## src/rtl/btn_evt_pkg.sv

```systemverilog
// Shared constants and types for the button event scheduler.
package btn_evt_pkg;

   // Hold counter width; LONG_CYC / REPEAT_CYC are compared at this width.
   localparam int unsigned CNT_W = 24;

   // Event type encodings on the evt_type port.
   localparam logic [1:0] EVT_PRESS   = 2'd0;
   localparam logic [1:0] EVT_RELEASE = 2'd1;
   localparam logic [1:0] EVT_LONG    = 2'd2;
   localparam logic [1:0] EVT_REPEAT  = 2'd3;

   // Per-button press/hold state.
   typedef enum logic [1:0] {
      ST_IDLE = 2'd0,
      ST_HELD = 2'd1,
      ST_LONG = 2'd2
   } btn_state_e;

endpackage

```

## src/rtl/btn_hold_fsm.sv

```systemverilog
// Press/hold state machine for a single debounced button. Emits a one-cycle
// event strobe (emit/emit_type) that the top loads into the pending slot.
module btn_hold_fsm
   import btn_evt_pkg::*;
#(
   parameter logic [CNT_W-1:0] LONG_CYC   = 24'd6000000,
   parameter logic [CNT_W-1:0] REPEAT_CYC = 24'd1500000,
   parameter bit               REPEAT_EN  = 1'b1
) (
   input  logic       clk,
   input  logic       rst_n,
   input  logic       level,
   output logic       emit,
   output logic [1:0] emit_type
);

   localparam logic [CNT_W-1:0] CNT_ONE     = CNT_W'(1);
   localparam logic [CNT_W-1:0] CNT_MAX     = {CNT_W{1'b1}};
   localparam logic [CNT_W-1:0] LONG_LAST   = LONG_CYC - CNT_ONE;
   localparam logic [CNT_W-1:0] REPEAT_LAST = REPEAT_CYC - CNT_ONE;

   logic             btn_q;
   btn_state_e       state_q, state_d;
   logic [CNT_W-1:0] cnt_q, cnt_d;

   // Edge register, state and hold counter.
   always_ff @(posedge clk or negedge rst_n) begin
      if (!rst_n) begin
         btn_q   <= 1'b0;
         state_q <= ST_IDLE;
         cnt_q   <= '0;
      end else begin
         btn_q   <= level;
         state_q <= state_d;
         cnt_q   <= cnt_d;
      end
   end

   // Next state, counter update and event strobe; release beats LONG/REPEAT.
   always_comb begin
      state_d   = state_q;
      cnt_d     = cnt_q;
      emit      = 1'b0;
      emit_type = EVT_PRESS;
      unique case (state_q)
         ST_IDLE: begin
            // Only a fresh rising edge starts a hold.
            if (level && !btn_q) begin
               emit      = 1'b1;
               emit_type = EVT_PRESS;
               cnt_d     = '0;
               state_d   = ST_HELD;
            end
         end
         ST_HELD: begin
            if (!level) begin
               emit      = 1'b1;
               emit_type = EVT_RELEASE;
               state_d   = ST_IDLE;
            end else if (cnt_q == LONG_LAST) begin
               emit      = 1'b1;
               emit_type = EVT_LONG;
               cnt_d     = '0;
               state_d   = ST_LONG;
            end else begin
               cnt_d = cnt_q + CNT_ONE;
            end
         end
         ST_LONG: begin
            if (!level) begin
               emit      = 1'b1;
               emit_type = EVT_RELEASE;
               state_d   = ST_IDLE;
            end else if (REPEAT_EN && (cnt_q == REPEAT_LAST)) begin
               emit      = 1'b1;
               emit_type = EVT_REPEAT;
               cnt_d     = '0;
            end else if (cnt_q != CNT_MAX) begin
               // Saturate so a long hold with repeats disabled never wraps.
               cnt_d = cnt_q + CNT_ONE;
            end
         end
         default: begin
            state_d = ST_IDLE;
         end
      endcase
   end

endmodule

```

## src/rtl/button_event_ctrl.sv

```systemverilog
// Button event scheduler: one hold FSM per button, a one-deep pending slot per
// button, and a round-robin arbiter feeding a single valid/ready event port.
module button_event_ctrl
   import btn_evt_pkg::*;
#(
   parameter int unsigned      N_BTN      = 4,
   parameter logic [CNT_W-1:0] LONG_CYC   = 24'd6000000,
   parameter logic [CNT_W-1:0] REPEAT_CYC = 24'd1500000,
   parameter bit               REPEAT_EN  = 1'b1,
   localparam int unsigned     BW         = (N_BTN > 1) ? $clog2(N_BTN) : 1
) (
   input  logic             clk,
   input  logic             rst_n,
   input  logic [N_BTN-1:0] btn_level,
   output logic             evt_valid,
   input  logic             evt_ready,
   output logic [BW-1:0]    evt_btn,
   output logic [1:0]       evt_type,
   output logic             ovf,
   input  logic             ovf_clr
);

   logic [N_BTN-1:0]      emit;
   logic [N_BTN-1:0][1:0] emit_type;

   logic [N_BTN-1:0]      pend_v_q, pend_v_d;
   logic [N_BTN-1:0][1:0] pend_type_q, pend_type_d;

   logic [BW-1:0] rr_ptr_q, rr_ptr_d;
   logic          evt_valid_q, evt_valid_d;
   logic [BW-1:0] evt_btn_q, evt_btn_d;
   logic [1:0]    evt_type_q, evt_type_d;
   logic          ovf_q, ovf_d;

   logic          free;
   logic          grant_v;
   logic [BW-1:0] grant_idx;
   logic          drop;

   for (genvar i = 0; i < N_BTN; i++) begin : g_btn
      btn_hold_fsm #(
         .LONG_CYC   (LONG_CYC),
         .REPEAT_CYC (REPEAT_CYC),
         .REPEAT_EN  (REPEAT_EN)
      ) u_fsm (
         .clk       (clk),
         .rst_n     (rst_n),
         .level     (btn_level[i]),
         .emit      (emit[i]),
         .emit_type (emit_type[i])
      );
   end

   // Output register may load when empty or being consumed this cycle.
   assign free = !evt_valid_q || evt_ready;

   // Round-robin search: first pending slot at or after rr_ptr, with wrap.
   always_comb begin
      logic [BW-1:0] idx;
      grant_v   = 1'b0;
      grant_idx = '0;
      idx       = '0;
      for (int k = 0; k < int'(N_BTN); k++) begin
         idx = BW'((int'(rr_ptr_q) + k) % int'(N_BTN));
         if (free && !grant_v && pend_v_q[idx]) begin
            grant_v   = 1'b1;
            grant_idx = idx;
         end
      end
   end

   // Pending slots: load new events, clear on grant, drop when still occupied.
   always_comb begin
      logic granted;
      pend_v_d    = pend_v_q;
      pend_type_d = pend_type_q;
      drop        = 1'b0;
      granted     = 1'b0;
      for (int i = 0; i < int'(N_BTN); i++) begin
         granted = grant_v && (grant_idx == BW'(i));
         if (emit[i]) begin
            if (pend_v_q[i] && !granted) begin
               // Keep the older event; the new one is lost.
               drop = 1'b1;
            end else begin
               pend_v_d[i]    = 1'b1;
               pend_type_d[i] = emit_type[i];
            end
         end else if (granted) begin
            pend_v_d[i] = 1'b0;
         end
      end
   end

   // Output register, round-robin pointer and sticky overflow.
   always_comb begin
      evt_valid_d = evt_valid_q;
      evt_btn_d   = evt_btn_q;
      evt_type_d  = evt_type_q;
      rr_ptr_d    = rr_ptr_q;
      if (free) begin
         if (grant_v) begin
            evt_valid_d = 1'b1;
            evt_btn_d   = grant_idx;
            evt_type_d  = pend_type_q[grant_idx];
            if ((int'(grant_idx) + 1) >= int'(N_BTN)) begin
               rr_ptr_d = '0;
            end else begin
               rr_ptr_d = grant_idx + BW'(1);
            end
         end else begin
            evt_valid_d = 1'b0;
         end
      end
      // A drop in the same cycle as a clear keeps the flag set.
      if (drop) begin
         ovf_d = 1'b1;
      end else if (ovf_clr) begin
         ovf_d = 1'b0;
      end else begin
         ovf_d = ovf_q;
      end
   end

   // State registers for slots, arbiter and output port.
   always_ff @(posedge clk or negedge rst_n) begin
      if (!rst_n) begin
         pend_v_q    <= '0;
         pend_type_q <= '0;
         rr_ptr_q    <= '0;
         evt_valid_q <= 1'b0;
         evt_btn_q   <= '0;
         evt_type_q  <= EVT_PRESS;
         ovf_q       <= 1'b0;
      end else begin
         pend_v_q    <= pend_v_d;
         pend_type_q <= pend_type_d;
         rr_ptr_q    <= rr_ptr_d;
         evt_valid_q <= evt_valid_d;
         evt_btn_q   <= evt_btn_d;
         evt_type_q  <= evt_type_d;
         ovf_q       <= ovf_d;
      end
   end

   assign evt_valid = evt_valid_q;
   assign evt_btn   = evt_btn_q;
   assign evt_type  = evt_type_q;
   assign ovf       = ovf_q;

endmodule

```

## config.mk

```make
export PLATFORM = asap7
export DESIGN_NAME = button_event_ctrl
export DESIGN_NICKNAME = d
export VERILOG_FILES = /design/src/rtl/btn_evt_pkg.sv /design/src/rtl/btn_hold_fsm.sv /design/src/rtl/button_event_ctrl.sv
export SDC_FILE = /design/constraint.sdc
export NUM_CORES = 1
export LEC_CHECK = 0
export BUFFER_PORTS_ARGS = -buffer_cell BUFx3_ASAP7_75t_R
export CAP_MARGIN = 0
export CORE_AREA = 2.5 2.5 16.8 17
export CORNER = BC
export CTS_CLUSTER_SIZE = 28
export DETAILED_ROUTE_END_ITERATION = 12
export DIE_AREA = 0 0 19.3 19.5
export GPL_TIMING_DRIVEN = 0
export PLACE_DENSITY = 0.73
export REMOVE_ABC_BUFFERS = 1
export SETUP_SLACK_MARGIN = 5.0
export SLEW_MARGIN = 10
export SYNTH_ARGS = -nofsm -noshare
export SYNTH_HDL_FRONTEND = slang
export SYNTH_SLANG_ARGS = --single-unit
```

## constraint.sdc

```tcl
# times in ps, capacitances in fF
create_clock -name clk -period 320 [get_ports clk]
set_input_delay 64 -clock clk [delete_from_list [all_inputs] [get_ports clk]]
set_output_delay 64 -clock clk [all_outputs]
set_load 0.5 [all_outputs]
```

[Word level (Yosys, flattened, before mapping)]
Index checks and enable logic that the tools add are counted.
Cells by class
  reduce and logical (&&, ||, !) cells: 63
  order comparisons: 6
  multiplexer cells: 134
  bitwise operators: 4
  add/sub/neg operators: 9
  equality and inequality tests: 51
Operators by type and width (count)
  $mux 24: 24
  $pmux 24 s3: 4
  $add 24x1->24 const B: 4
  $eq 24x21->1 const B: 4
  $eq 24x23->1 const B: 4
  $ne 24x24->1 const B: 4
  $mux 2: 38
  $mux 1: 51
  $ne 2x2->1 const B: 16
  $pmux 2 s3: 4
  $reduce_and 5->1: 4
  $logic_and 1x1->1: 19
  $reduce_and 2->1: 9
  $pmux 2 s2: 4
  $lt 2x3->1 const B: 5
  $eq 2x2->1 const B: 6
  $logic_not 1->1: 12
  $ne 3x1->1 const B: 4
  $ne 3x2->1 const B: 4
  $pmux 1 s3: 4
  $reduce_and 3->1: 4
  $reduce_bool 3->1: 4
  $eq 2x1->1 const B: 5
  $logic_not 2->1: 5
  other kinds (10): 25
Word-level totals
  bits of input ports: 8
  word-level logic and storage cells: 292
  output and inout bits: 6
  register bits: 128

[Longest topological paths before layout]
Gate-level depths: netlist of run 1.
  depth in word-level cells: 29
  mapped depth: 11
  mapped depth without buffers: 8

[Cells and area by module]
A second synthesis of run 1 with hierarchy kept.
Second synthesis, totals
  cell total of the unflattened synthesis: 1060
  area total of the unflattened synthesis: 137.854 sq um
Modules (own cells, without submodules)
  btn_hold_fsm: instances 4, area an instance 29.422 sq um, cells each 228
  button_event_ctrl: instances 1, area an instance 20.164 sq um, cells each 148

[Worst setup path after synthesis of run 1]
No wires, ideal clock.
  path kind: input port to flip-flop
  start: input port btn_level[2]
  end: register g_btn[2].u_fsm.cnt_q[17]
  data required time: 305.4 ps
  path slack: 25.3 ps
  data arrival time: 280.0 ps
  cell stages on the path: 9
  setup time: 14.6 ps
  path through: BUFx2 > OA21x2 > OA31x2 > OA31x2 > NAND2x1 > OR3x1 > OR4x1 > XOR2x2 > AND2x2
Between the ends
  word-level cells in the longest chain between the ends: 3
  elaborated cells on any way between the ends: 5
  those cells by class: eq/ne (3); reduce/logical (2)
Ends and longest elaborated chain
  start, declared: line button_event_ctrl.sv:14  | input logic [N_BTN-1:0] btn_level,
  $logic_and 1x1->1: line btn_hold_fsm.sv:48  | if (level && !btn_q) begin
  $ne 2x1->1 (no line)
  $reduce_and 5->1 (no line) (*)
  end signal, assigned: line btn_hold_fsm.sv:35  | cnt_q <= cnt_d;
  end, declared: line btn_hold_fsm.sv:24  | logic [CNT_W-1:0] cnt_q, cnt_d;
Every way passes the cells marked *; elsewhere a longest branch is shown, timed or not.
A chain may end at the register's enable or synchronous reset.

[Final worst setup path of run 1]
  start: register g_btn[0].u_fsm.cnt_q[16]
  end: register g_btn[0].u_fsm.cnt_q[23]
Between the ends
  word-level cells in the longest chain between the ends: 5
  elaborated cells on any way between the ends: 12
  those cells by class: add/sub (1); eq/ne (4); mux (6); reduce/logical (1)
Ends and longest elaborated chain
  start, declared: line btn_hold_fsm.sv:24
  start signal, assigned: line btn_hold_fsm.sv:35
  $add 24x1->24: line btn_hold_fsm.sv:66, btn_hold_fsm.sv:80
  $mux 24: line btn_hold_fsm.sv:78  | end else if (cnt_q != CNT_MAX) begin
  $mux 24: line btn_hold_fsm.sv:74  | end else if (REPEAT_EN && (cnt_q == REPEAT_LAST)) begin
  $mux 24: line btn_hold_fsm.sv:70  | if (!level) begin
  $pmux 24 s3: line btn_hold_fsm.sv:45  | unique case (state_q)
Several ways; a longest one is shown, not always the timed one. The select of a mux whose other input is x is not followed.

==> results of run 1 <==
[power by group]
group	switching [uW]	total [uW]	internal (uW)
registers	78.0	564	486
clock network	269	644	375
logic	271	505	233
[kinds of logic after synthesis]
| family | after synthesis |
|---|---|
| other | 1 |
| buffers and inverters | 105 |
| xor gates and xnor gates | 37 |
| DFF | 128 |
| AOI/OAI and AO/OA | 129 |
| and+or+nand+nor | 359 |
[cell usage after synthesis, types with 3 or more instances]
library cell / number / share of area
DFFASRHQNx1_ASAP7_75t_R: 128 / 0.44
AO31x2_ASAP7_75t_R: 3 / 0.0064
XNOR2x2_ASAP7_75t_R: 17 / 0.025
BUFx3_ASAP7_75t_R: 5 / 0.0040
NOR2x1_ASAP7_75t_R: 26 / 0.021
XOR2x2_ASAP7_75t_R: 18 / 0.026
AND2x2_ASAP7_75t_R: 57 / 0.045
AND3x1_ASAP7_75t_R: 56 / 0.045
AND3x2_ASAP7_75t_R: 3 / 0.0028
AO22x1_ASAP7_75t_R: 4 / 0.0048
INVx1_ASAP7_75t_R: 75 / 0.030
OA31x2_ASAP7_75t_R: 3 / 0.0060
NOR3x1_ASAP7_75t_R: 4 / 0.0058
OR5x1_ASAP7_75t_R: 25 / 0.027
AND2x4_ASAP7_75t_R: 3 / 0.0040
OR2x2_ASAP7_75t_R: 25 / 0.020
AO21x1_ASAP7_75t_R: 22 / 0.018
OR3x2_ASAP7_75t_R: 4 / 0.0037
OR4x1_ASAP7_75t_R: 27 / 0.025
NAND3x1_ASAP7_75t_R: 4 / 0.0058
AOI21x1_ASAP7_75t_R: 13 / 0.014
OAI21x1_ASAP7_75t_R: 43 / 0.046
AO32x1_ASAP7_75t_R: 5 / 0.0053
NAND2x1_ASAP7_75t_R: 52 / 0.041
AND3x4_ASAP7_75t_R: 4 / 0.0074
OA21x2_ASAP7_75t_R: 16 / 0.015
AOI211x1_ASAP7_75t_R: 4 / 0.0064
OAI22x1_ASAP7_75t_R: 3 / 0.0040
AND5x1_ASAP7_75t_R: 8 / 0.0085
OA211x2_ASAP7_75t_R: 12 / 0.013
BUFx2_ASAP7_75t_R: 20 / 0.013
BUFx6f_ASAP7_75t_R: 5 / 0.0066
AND4x1_ASAP7_75t_R: 8 / 0.0074
OR3x1_ASAP7_75t_R: 52 / 0.041
[sequential cells by signal, summed over array words and instances, names as in the netlist]
name                 flops
evt_type                 2
pend_v_q                 4
evt_valid                1
g_btn.u_fsm.cnt_q       96
g_btn.u_fsm.state_q      8
ovf                      1
pend_type_q              8
evt_btn                  2
g_btn.u_fsm.btn_q        4
rr_ptr_q                 2
[repair_timing]
action	CTS	global route
cloned	1	0
gates resized for setup	2	1
endpoints found under the setup margin	24	9
pin swaps	1	1
setup buffers	2	4
[layer usage]
layer,GRT usage,wire length [um]
M7,0,0
M2,0.138,711
M6,0,0
M5,0.0158,41
M4,0.0171,134
M3,0.122,946
[per-stage QoR]
stage / instances / util / TNS [ps] / power, uW
floorplan: 856 / - / -210 / 983
global placement: 973 / 0.585 / -762 / 1060
detailed placement: 975 / 0.588 / -801 / 1070
CTS: 1010 / 0.615 / 0 / 1710
global route: 1014 / 0.616 / 0 / 1770
finish: 1014 / 0.616 / 0 / 1710
[area by class of cell]
cell class / count / area share
repair buffers: 21 / 0.0187
inverters: 75 / 0.0266
multi-input cells: 526 / 0.451
tie cells: 128 / 0.0454
clock inverters: 11 / 0.00780
flip-flops and latches: 128 / 0.393
clock buffers: 21 / 0.0331
well taps: 104 / 0.0246
[worst min path at each step]
stage | from | endpoint | slack [ps]
3_5_place_dp | evt_btn[0] | evt_btn[0] | 39
6_report | rst_n | g_btn[1].u_fsm.cnt_q[17] | 6
5_1_grt | btn_level[2] | g_btn[2].u_fsm.btn_q | 3
2_1_floorplan | evt_btn[0] | evt_btn[0] | 37
4_1_cts | btn_level[2] | g_btn[2].u_fsm.btn_q | 5
3_3_place_gp | evt_btn[1] | evt_btn[1] | 38
[worst max-delay path: cells and delay by family (launching register included)]
kind / cells / cell delay (ps)
AND/OR/NAND/NOR: 5 / 160
XOR/XNOR: 1 / 25
AO/OA/AOI/OAI: 2 / 45
flip-flops: 1 / 62
==> summary by stage, run 1 <==
Job
The max-capacitance violation count is 0.

Route
After the first detailed-routing iteration, the DRC count stood at 230. After detailed routing, the number of remaining DRC violations is 0. The routed length per placed instance is 1.81 um. The final wirelength is 1830 um. The detail route stage leaves a number of antenna-violating nets equal to 0. The post-detailed-route via-to-cell ratio is 7.24.

For this block, the via count after detailed routing is 7337. The first-pass detailed-route iteration total is 4.

Worst setup path
The type of element launching the critical path is a flip-flop. The category of the worst setup path capture point is a flip-flop. In this run the worst path has a maximum fanout of 12. The critical path goes through OR5x1 > OR5x1 > OA21x2 > OAI21x1 > OR3x1 > OR3x1 > XOR2x2 > AND2x2.

The type of the setup path with the least slack is flip-flop to flip-flop. For the worst setup path, the data required time is 369 ps. In this run the worst setup path begins at g_btn[0].u_fsm.cnt_q[16]. The startpoint of the lowest-slack register-to-register path is g_btn[0].u_fsm.cnt_q[16]. The termination of the worst setup path is g_btn[0].u_fsm.cnt_q[23]. In this run the register-to-register setup slack is 10 ps.

The slowest stage of the critical path belongs to the cell DFFASRHQNx1_ASAP7_75t_R. The arrival time of data at the critical path endpoint is 359 ps. The highest cell delay on the worst timing path is 62 ps. In this run the critical register-to-register path is captured at g_btn[0].u_fsm.cnt_q[23]. The number of cells on the worst reg-to-reg path is 8.

Layout
The post-layout net count is 905. With fillers left out, the area of the finished cells amounts to 123 um2. Leaving out fill and tap cells, the most frequent cells in the layout are DFFASRHQNx1_ASAP7_75t_R, TIEHIx1_ASAP7_75t_R, INVx1_ASAP7_75t_R. The number of antenna cells inserted is 0. The area added between synthesis and finish is 12.3%. Summing all flip-flop and latch instances after layout gives 48.5 um2. The multi-input combinational cells in the finished layout cover a total of 55.6 um2.

Of the cells placed in the final design, the portion with a size suffix greater than 1 is 0.244. The layout filler cell count is 1025.

Status
The flow ran to the end, and the final reports show no timing, DRC or antenna violations.

Floorplanning
The starting density of the core is 0.549. The vertical die dimension is 19.5 um. The number of I/O pins is 14. The floorplan step defined a die boundary enclosing 376 um2. The placement row count is 52. The floorplan step defined a core boundary enclosing 200 um2.

From left edge to right edge, the die measures 19.3 um.

STA
The final critical-path share of the clock period is 0.968. The minimum clock period after layout is 310 ps. The number of hold-slack violations in the final timing report is 0. Setup repair after global routing left no endpoint under its margin. Once routing completed, OpenROAD measured the worst setup slack at 10.4 ps. The worst slack on hold paths is 6.46 ps. The worst clock skew on the final layout is 4.45 ps. Measured against its own limit, the worst slew margin works out to 0.651. Setup violations remaining at the end of the flow were counted as 0. The slew at the pin with the worst max-slew slack is 112 ps. The highest achievable clock rate is 3230 MHz. The max-slew violation count is 0.

Synthesis
In this run the mean area of a mapped cell was 0.145 um2. The post-synthesis instance area is 110 um2. For this run, asynchronously set or reset flops after synthesis account for 1.00.

The number of different library cells used by synthesis comes to 39. The fraction of the mapped netlist area in compound gates is 0.139. The adder and majority cell fraction of the synthesized area is 0. Of the total synthesized cell area, the portion taken by XOR and XNOR cells is 0.0543. The count of warnings emitted by yosys is 1. The most used flip-flop cell after synthesis is DFFASRHQNx1_ASAP7_75t_R. After synthesis the netlist holds a flip-flop and latch count of 128. The sequential element share of the synthesized area is 0.441. The main combinational cell family by area after synthesis is simple AND/OR/NAND/NOR gates. Of the total synthesized cell area, the portion taken by AND, OR, NAND and NOR gates is 0.311. The gate count of the mapped netlist is 759.

GRT
The via count of the first global-routing pass is 6798. The overall global routing resource usage is 0.0600. The residual overflow from global routing is 0.

The largest net degree at the start of global routing is 55. The wire length of the first global-routing pass is 3120 um.

Place
Input and output buffers added on the ports amount to 13. The placed instance area is 118 um2. OpenSTA, run right after detailed placement, puts the worst setup slack at -53.4 ps. The wire-length estimate of the detail-placed layout is 1310 um. The weighted congestion at the end of routability-driven global placement is 0.558.

Clock network
The root buffer cell is BUFx4_ASAP7_75t_R. The TritonCTS buffer count is 17. The number of sinks handled by clock tree synthesis is 128. The total number of H-tree levels is 4. The clock tree from TritonCTS is done. The clock input transition at the sequential cells of the worst setup and hold paths is 12 ps. The hold buffer count at cts is 0. For the worst-skew pair, the clock arrives at the later sink with an insertion delay of 62 ps. The maximum clock path buffer count is 2.

Worst hold path
The worst hold path class is input port to async pin.

Pwr
IR analysis of the VDD net gives a maximum drop of 5.75 mV. The ratio of total power to cell area is 13900 nW/um2. The reported leakage power is 0.0596 uW.
(Power assumes the default switching activity.)
==> inputs of run 2 (changes only) <==
CORE_AREA = 2.5 2.5 17.5 17.7   (was 2.5 2.5 16.8 17)
DIE_AREA = 0 0 20 20.2   (was 0 0 19.3 19.5)
PLACE_DENSITY = 0.67   (was 0.73)
SETUP_SLACK_MARGIN = 40.0   (was 5.0)
==> run 2 against run 1 <==
  * Die area is 7.3% higher
  * Via count rose by 4.3%
  * Cell area increased by 6.0%
  * Fmax is 10% higher
  * Clock power grew 7.5%
  * Non-clock buffer count increased by 67
  * Sequential power is 3% lower
  * Routed wire length increased by 5.3%
  * Largest cell class unchanged
==> summary by stage, run 2 (same netlist as run 1, synthesis figures left out) <==
STA
Setup repair after global routing could not meet its margin everywhere. The normalized max-slew margin is 0.773. The final setup violation count is 0. Timing would allow up to 3560 MHz. The minimum clock period after layout is 281 ps.

The clock arrives with 8.33 ps of skew. The slew at the pin with the worst max-slew slack is 72.7 ps. The number of hold-slack violations in the final timing report is 0.

Dividing the final minimum period by the clock period gives 0.878. The setup TNS is 0 ps. The max-slew violation count is 0.

Layout
The layout cell share with drive strength beyond 1 is 0.303. In the final layout, the registers with the most flip-flops are g_btn.u_fsm.cnt_q (96), g_btn.u_fsm.state_q (8), pend_type_q (8). The area added between synthesis and finish is 19.1%. After the last flow step, the layout net total stands at 975. The finished cells cover 131 um2. Counting flops per register, the top entry is g_btn.u_fsm.cnt_q. The number of antenna cells inserted is 0. The register with the most flip-flops in the layout has 96 of them. Leaving out fill and tap cells, the most frequent cells in the layout are DFFASRHQNx1_ASAP7_75t_R, TIEHIx1_ASAP7_75t_R, BUFx3_ASAP7_75t_R. After filler insertion, the fill cell instance count of the layout stands at 1184.

Route
The final wirelength is 1930 um. The highest routed metal layer is M5. The count of vias placed by the detailed router is 7652. The routed length on M3 is 936 um.

The DRC violation count after routing is 0. The number of routed nets with antenna violations is 0. After detailed routing, the average wire length per cell comes to 1.77 um. The first-pass detailed-route iteration total is 4. The initial detailed-routing violation count is 199. The detailed-routing wirelength on M2 is 823 um. The post-detailed-route via-to-cell ratio is 7.03. The wire length on M4 is 140 um.

Worst setup path
The arrival time of data at the critical path endpoint is 329 ps. The maximum net fanout on the critical path is 6. The worst endpoint required time is 368 ps. The category of the worst setup path capture point is a flip-flop. The number of cells on the worst reg-to-reg path is 8.

The worst setup path is of the flip-flop to flip-flop kind. The reg-to-reg endpoint is g_btn[1].u_fsm.cnt_q[19]. Following the worst setup path forward leads to its endpoint at g_btn[1].u_fsm.cnt_q[19]. The startpoint of the lowest-slack register-to-register path is g_btn[1].u_fsm.cnt_q[1].

The worst register-to-register path has a setup slack of 39 ps. The most critical setup path has its startpoint at g_btn[1].u_fsm.cnt_q[1]. The type of element launching the critical path is a flip-flop.

Clock network
The clock input transition at the sequential cells of the worst setup and hold paths is 12 ps. The later pin in the worst-skew pair is clocked with a latency of 65 ps. The clock tree from TritonCTS is done.

In this run, post-CTS hold repair placed 0 buffers. In this run the clock root is driven by a BUFx4_ASAP7_75t_R. The TritonCTS buffer count is 17. The maximum clock path buffer count is 2.

The total number of H-tree levels is 4. The clock drives 128 sinks.

Floorplanning
The die boundary width is 20 um. The initial utilization of the core area, before any placement, comes to 0.495. The placeable core area is 222 um2.

The floorplan step defined a die boundary enclosing 404 um2. The number of I/O pins is 14. The placement row count is 55. The vertical die dimension is 20.2 um.

Place
In this run the cell area measured after placement is 118 um2. The post-DP HPWL is 1260 um. At the end of routability-driven placement, the weighted congestion stood at 0.549. Buffers placed on the I/O ports in this run total 13.

GRT
The via count of the first global-routing pass was 6726. In the global route stage, overall resource usage came out at 0.0564. Entering global routing, the biggest net connects 44 pins. The wire length of the first global-routing pass is 3140 um.

The residual overflow from global routing is 0.

Pwr
Summed over all nets, the switching power comes to 608 uW. Of the total power, the share spent switching nets is 0.330. The part of the total power dissipated in combinational logic is 0.327.

The share of total power dissipated in sequential elements is 0.297. The internal power is 1230 uW. The maximum resistive drop on vdd is 8.89 mV. For this design the ratio of total power to cell area is 14100 nW/um2. Summed over all cells, the static leakage comes to 0.0701 uW.

Of the total power, the clock network draws 0.376.

Status
The run finished with clean final reports.

Worst hold path
The min-delay analysis places its worst path in the category input port to flip-flop.

Job
Across the run, the number of max-cap violations was 0.
-- run 2: cell types whose count changed in the layout (fill, tap and decap cells not counted), moves of 2 or more --
cell and delta:
OR3x2_ASAP7_75t_R +3, BUFx3_ASAP7_75t_R +62, OR3x1_ASAP7_75t_R -3, INVx3_ASAP7_75t_R -2, BUFx6f_ASAP7_75t_R +4, BUFx8_ASAP7_75t_R +3
INVx5_ASAP7_75t_R -4, INVx4_ASAP7_75t_R -3, BUFx2_ASAP7_75t_R +3, BUFx12_ASAP7_75t_R +2
-- run 2: power groups by stage --
stage / Clock (uW) / Combinational (uW) / Sequential, uW
2_1_floorplan: 0 / 418 / 565
3_3_place_gp: 0 / 487 / 575
3_5_place_dp: 0 / 496 / 574
4_1_cts: 698 / 545 / 549
5_1_grt: 720 / 633 / 551
6_report: 692 / 601 / 546
-- run 2: repair_timing --
action	4_1_cts	5_1_grt
gates cloned	2	2
gates resized for setup	8	4
setup buffers	28	44
endpoints found under the setup margin	73	37
pin swaps	17	22
-- run 2: worst min path at each step --
stage,startpoint,endpoint,cells past startpoint
finish,btn_level[0],g_btn[0].u_fsm.btn_q,1
global route,btn_level[0],g_btn[0].u_fsm.btn_q,1
CTS,btn_level[1],g_btn[1].u_fsm.btn_q,1
detailed placement,evt_btn[0],evt_btn[0],1
global placement,evt_btn[0],evt_btn[0],1
floorplan,evt_btn[0],evt_btn[0],1
-- run 2: area by class of cell --
type	instances	area, um2	area share
clock inverters	2	0.146	0.00111
well taps	110	3.21	0.0245
repair buffers	88	8.63	0.0660
multi-input cells	529	56.2	0.429
clock buffers	29	5.29	0.0404
flip-flops and latches	128	48.5	0.371
tie cells	128	5.60	0.0428
inverters	75	3.28	0.0251
-- run 2: through the flow --
stage          utilization  std cells  setup WS [ps]  total power, uW  hold slack, ps
2_1_floorplan            -        856          -23.1              983            37.2
3_3_place_gp         0.528        979          -52.9             1060            38.4
3_5_place_dp         0.532        982          -53.8             1070            38.9
4_1_cts              0.570       1043           37.3             1790            4.53
5_1_grt              0.589       1089           32.8             1900            1.25
6_report             0.589       1089           38.9             1840            4.16
-- run 2: worst max-delay path, cell delays in order, from the launching register on --
cell and delay [ps]:
DFFASRHQNx1_ASAP7_75t_R 43, OR5x1_ASAP7_75t_R 47, OR5x2_ASAP7_75t_R 44, OR4x2_ASAP7_75t_R 38
OAI21x1_ASAP7_75t_R 20, BUFx3_ASAP7_75t_R 21, OR3x2_ASAP7_75t_R 14, XOR2x2_ASAP7_75t_R 23
AND2x2_ASAP7_75t_R 14
-- run 2: metal layers --
layer / up-vias / GRT usage
M1: 2942 / -
M2: 4353 / 0.139
M3: 325 / 0.109
M4: 32 / 0.0134
M5: 0 / 0.0132
M6: 0 / 0
M7: - / 0
==> inputs of run 3 (changes only) <==
CORE_AREA = 2.5 2.5 13.1 23.8   (was 2.5 2.5 17.5 17.7)
DIE_AREA = 0 0 15.6 26.3   (was 0 0 20 20.2)
==> run 3 against run 2 <==
  * Cell area up 0.26%
  * Combinational power up 1%
  * Worst hold slack better by 1.2 ps
  * Die area up 1.6%
  * Count of clock-buffer cells in the layout down 1
  * Worst setup slack better by 4.8 ps
  * Total power down 0.71%
  * Highest routed layer unchanged
==> summary by stage, run 3 (same netlist as run 1, synthesis figures left out) <==
STA
The highest achievable clock rate is 3620 MHz. The max-slew violation count was 0. The worst clock skew on the final layout is 4.08 ps. The worst slack on hold paths is 5.32 ps. Setup violations remaining at the end of the flow were counted as 0.

The number of hold-slack violations in the final timing report is 0. The normalized max-slew margin is 0.670. Dividing the final minimum period by the clock period gives 0.864. The final worst slack is 43.7 ps. The slew at the pin with the worst max-slew slack is 106 ps. Setup repair after global routing could not meet its margin everywhere. After layout, the minimum clock period comes to 276 ps.

Clock network
In this run, post-CTS hold repair placed 0 buffers. The number of sinks handled by clock tree synthesis is 128. The TritonCTS buffer count is 17. The root buffer cell is BUFx4_ASAP7_75t_R. Clock-pin slew was measured on the worst setup and hold paths at 11 ps. Counting along the longest clock path gives a buffer depth of 2. TritonCTS built the clock tree. The H-tree was split into 4 levels. The source-to-sink clock delay at the later pin of the worst-skew pair is 63 ps.

Layout
The largest registers in the layout are g_btn.u_fsm.cnt_q (96), g_btn.u_fsm.state_q (8), pend_type_q (8). For this run, the number of standard cells in the final layout without fillers is 1126. At the end of the flow, the number of nets in the layout was 966. Ranked by flip-flop count, first place goes to g_btn.u_fsm.cnt_q. The repair_antennas step left the layout with diodes totalling 0. Of the cells placed in the final design, the portion with a size suffix greater than 1 is 0.295. In the final layout, the multi-input gates occupy 56.3 um2. The layout filler cell count is 1205. The sequential cell area in the final layout is 48.5 um2. The number of flip-flops in the largest register is 96.

In the layout the commonest cells are DFFASRHQNx1_ASAP7_75t_R, TIEHIx1_ASAP7_75t_R, INVx1_ASAP7_75t_R. The area growth from synthesis to layout is 19.4%.

Pwr
The reported leakage power is 0.0685 uW. IR analysis of the VDD net gives a maximum drop of 10.5 mV. Of the total power, the share spent switching nets is 0.335.

Of the total power, the clock network draws 0.364. The share of power burned in registers is 0.302. The ratio of total power to cell area is 13900 nW/um2. The analysis attributes to net switching a power of 612 uW. The part of the total power dissipated in combinational logic is 0.333.

Cell internal power was estimated by the tool at 1210 uW.

Worst setup path
The type of the setup path with the least slack is flip-flop to flip-flop. The setup slack on the worst flop-to-flop path is 44 ps. Measured in cells, the most critical reg-to-reg path has a length of 8. The worst setup path is captured at a flip-flop. The worst register-to-register path begins at g_btn[2].u_fsm.cnt_q[12]. STA classifies the critical path startpoint as a flip-flop. The endpoint identified for the worst register-to-register timing path is g_btn[2].u_fsm.cnt_q[17]. The maximum net fanout on the critical path is 6. Data arrives at the worst endpoint at 324 ps.

The worst endpoint required time is 368 ps.

GRT
The overall global routing resource usage is 0.0558. The via count of the first global-routing pass is 6803. The first global-routing pass estimated 3140 um of wire. The residual overflow from global routing is 0. Entering global routing, the biggest net connects 51 pins.

Floorplanning
The floorplan has 78 rows. The vertical die dimension is 26.3 um. The die covers 410 um2. The number of I/O pins is 14. From left edge to right edge, the die measures 15.6 um. The total area inside the core boundary comes to 222 um2. The starting density of the core is 0.496.

Route
For this run, design rule violations remaining after detail routing come to 0. The initial detailed-routing violation count is 156. Across all layers, the routed design uses 7603 vias.

The routed length per placed instance is 1.71 um. The post-detailed-route via-to-cell ratio is 6.75. The final wirelength is 1920 um. The detail route stage leaves a number of antenna-violating nets equal to 0. For this run, the detailed router's first-pass iteration total came to 4.

Place
The cell count after placement is 1027. The number of buffers inserted by port buffering is 13. The pre-CTS worst setup slack is -57.0 ps. The weighted congestion at the end of routability-driven global placement is 0.526. The HPWL after detailed placement is 1250 um.

Job
The max-capacitance violation count is 0.

Worst hold path
In this run the worst hold path is classified as input port to flip-flop. The worst hold path startpoint is btn_level[3]. The hold-critical path depth is 1. The worst hold path terminates at g_btn[3].u_fsm.btn_q.

Status
The flow ran to the end, and the final reports show no timing, DRC or antenna violations.
-- run 3: cell count changes in the layout (fill, tap and decap cells not counted), moves of 2 or more --
cell                before  now
BUFx12_ASAP7_75t_R       4    2
OR3x1_ASAP7_75t_R       48   50
BUFx3_ASAP7_75t_R       81   69
OR3x2_ASAP7_75t_R        8    6
BUFx6f_ASAP7_75t_R       4    7
-- run 3: power by group through the flow --
stage	Combinational, uW	Sequential, uW	Clock (uW)
after floorplan	418	565	0
after global placement	485	574	0
after detailed placement	492	575	0
after CTS	531	554	675
after global routing	636	556	696
final	609	552	665
-- run 3: worst max-delay path by stage --
stage,start,to,slack (ps),depth (start not counted)
6_report,g_btn[2].u_fsm.cnt_q[12],g_btn[2].u_fsm.cnt_q[17],44,8
5_1_grt,g_btn[2].u_fsm.cnt_q[22],g_btn[2].u_fsm.cnt_q[17],35,8
4_1_cts,rr_ptr_q[0],ovf,41,9
3_5_place_dp,g_btn[1].u_fsm.cnt_q[0],g_btn[1].u_fsm.cnt_q[3],-57,7
3_3_place_gp,g_btn[1].u_fsm.cnt_q[0],g_btn[1].u_fsm.cnt_q[3],-54,7
2_1_floorplan,g_btn[1].u_fsm.cnt_q[0],g_btn[1].u_fsm.cnt_q[3],-23,7
-- run 3: repair_timing --
action | CTS | global route
endpoints found under the setup margin | 74 | 25
pin swaps | 8 | 12
hold endpoints to repair | 0 | 0
gates cloned | 2 | 3
setup buffers | 26 | 37
gates resized for setup | 8 | 5
-- run 3: per-layer routing --
layer / GRT usage / vias up / wire length [um]
M1: - / 2925 / -
M2: 0.123 / 4335 / 746
M3: 0.117 / 316 / 1020
M4: 0.0154 / 27 / 127
M5: 0.0153 / 0 / 32
M6: 0 / 0 / 0
M7: 0 / - / 0
-- run 3: per-stage QoR --
step | setup TNS [ps] | util | power (uW) | instance area, um2
after floorplan | -210 | - | 983 | 113
after global placement | -825 | 0.534 | 1060 | 119
after detailed placement | -896 | 0.537 | 1070 | 119
after CTS | 0 | 0.573 | 1760 | 127
after global routing | 0 | 0.592 | 1890 | 131
final | 0 | 0.592 | 1830 | 131
-- run 3: worst max-delay path, cell delays in order (launching register included) --
cell and delay (ps):
DFFASRHQNx1_ASAP7_75t_R 51, OR5x1_ASAP7_75t_R 34, OR5x1_ASAP7_75t_R 37, OA31x2_ASAP7_75t_R 28, NAND2x2_ASAP7_75t_R 19, OR3x1_ASAP7_75t_R 26
OR4x1_ASAP7_75t_R 24, XOR2x2_ASAP7_75t_R 27, AND2x2_ASAP7_75t_R 14
-- run 3: cell type report --
class / count / area share
clock buffers: 28 / 0.0381
inverters: 75 / 0.0251
well taps: 156 / 0.0347
repair buffers: 78 / 0.0587
clock inverters: 3 / 0.00167
tie cells: 128 / 0.0427
flip-flops and latches: 128 / 0.370
multi-input cells: 530 / 0.429
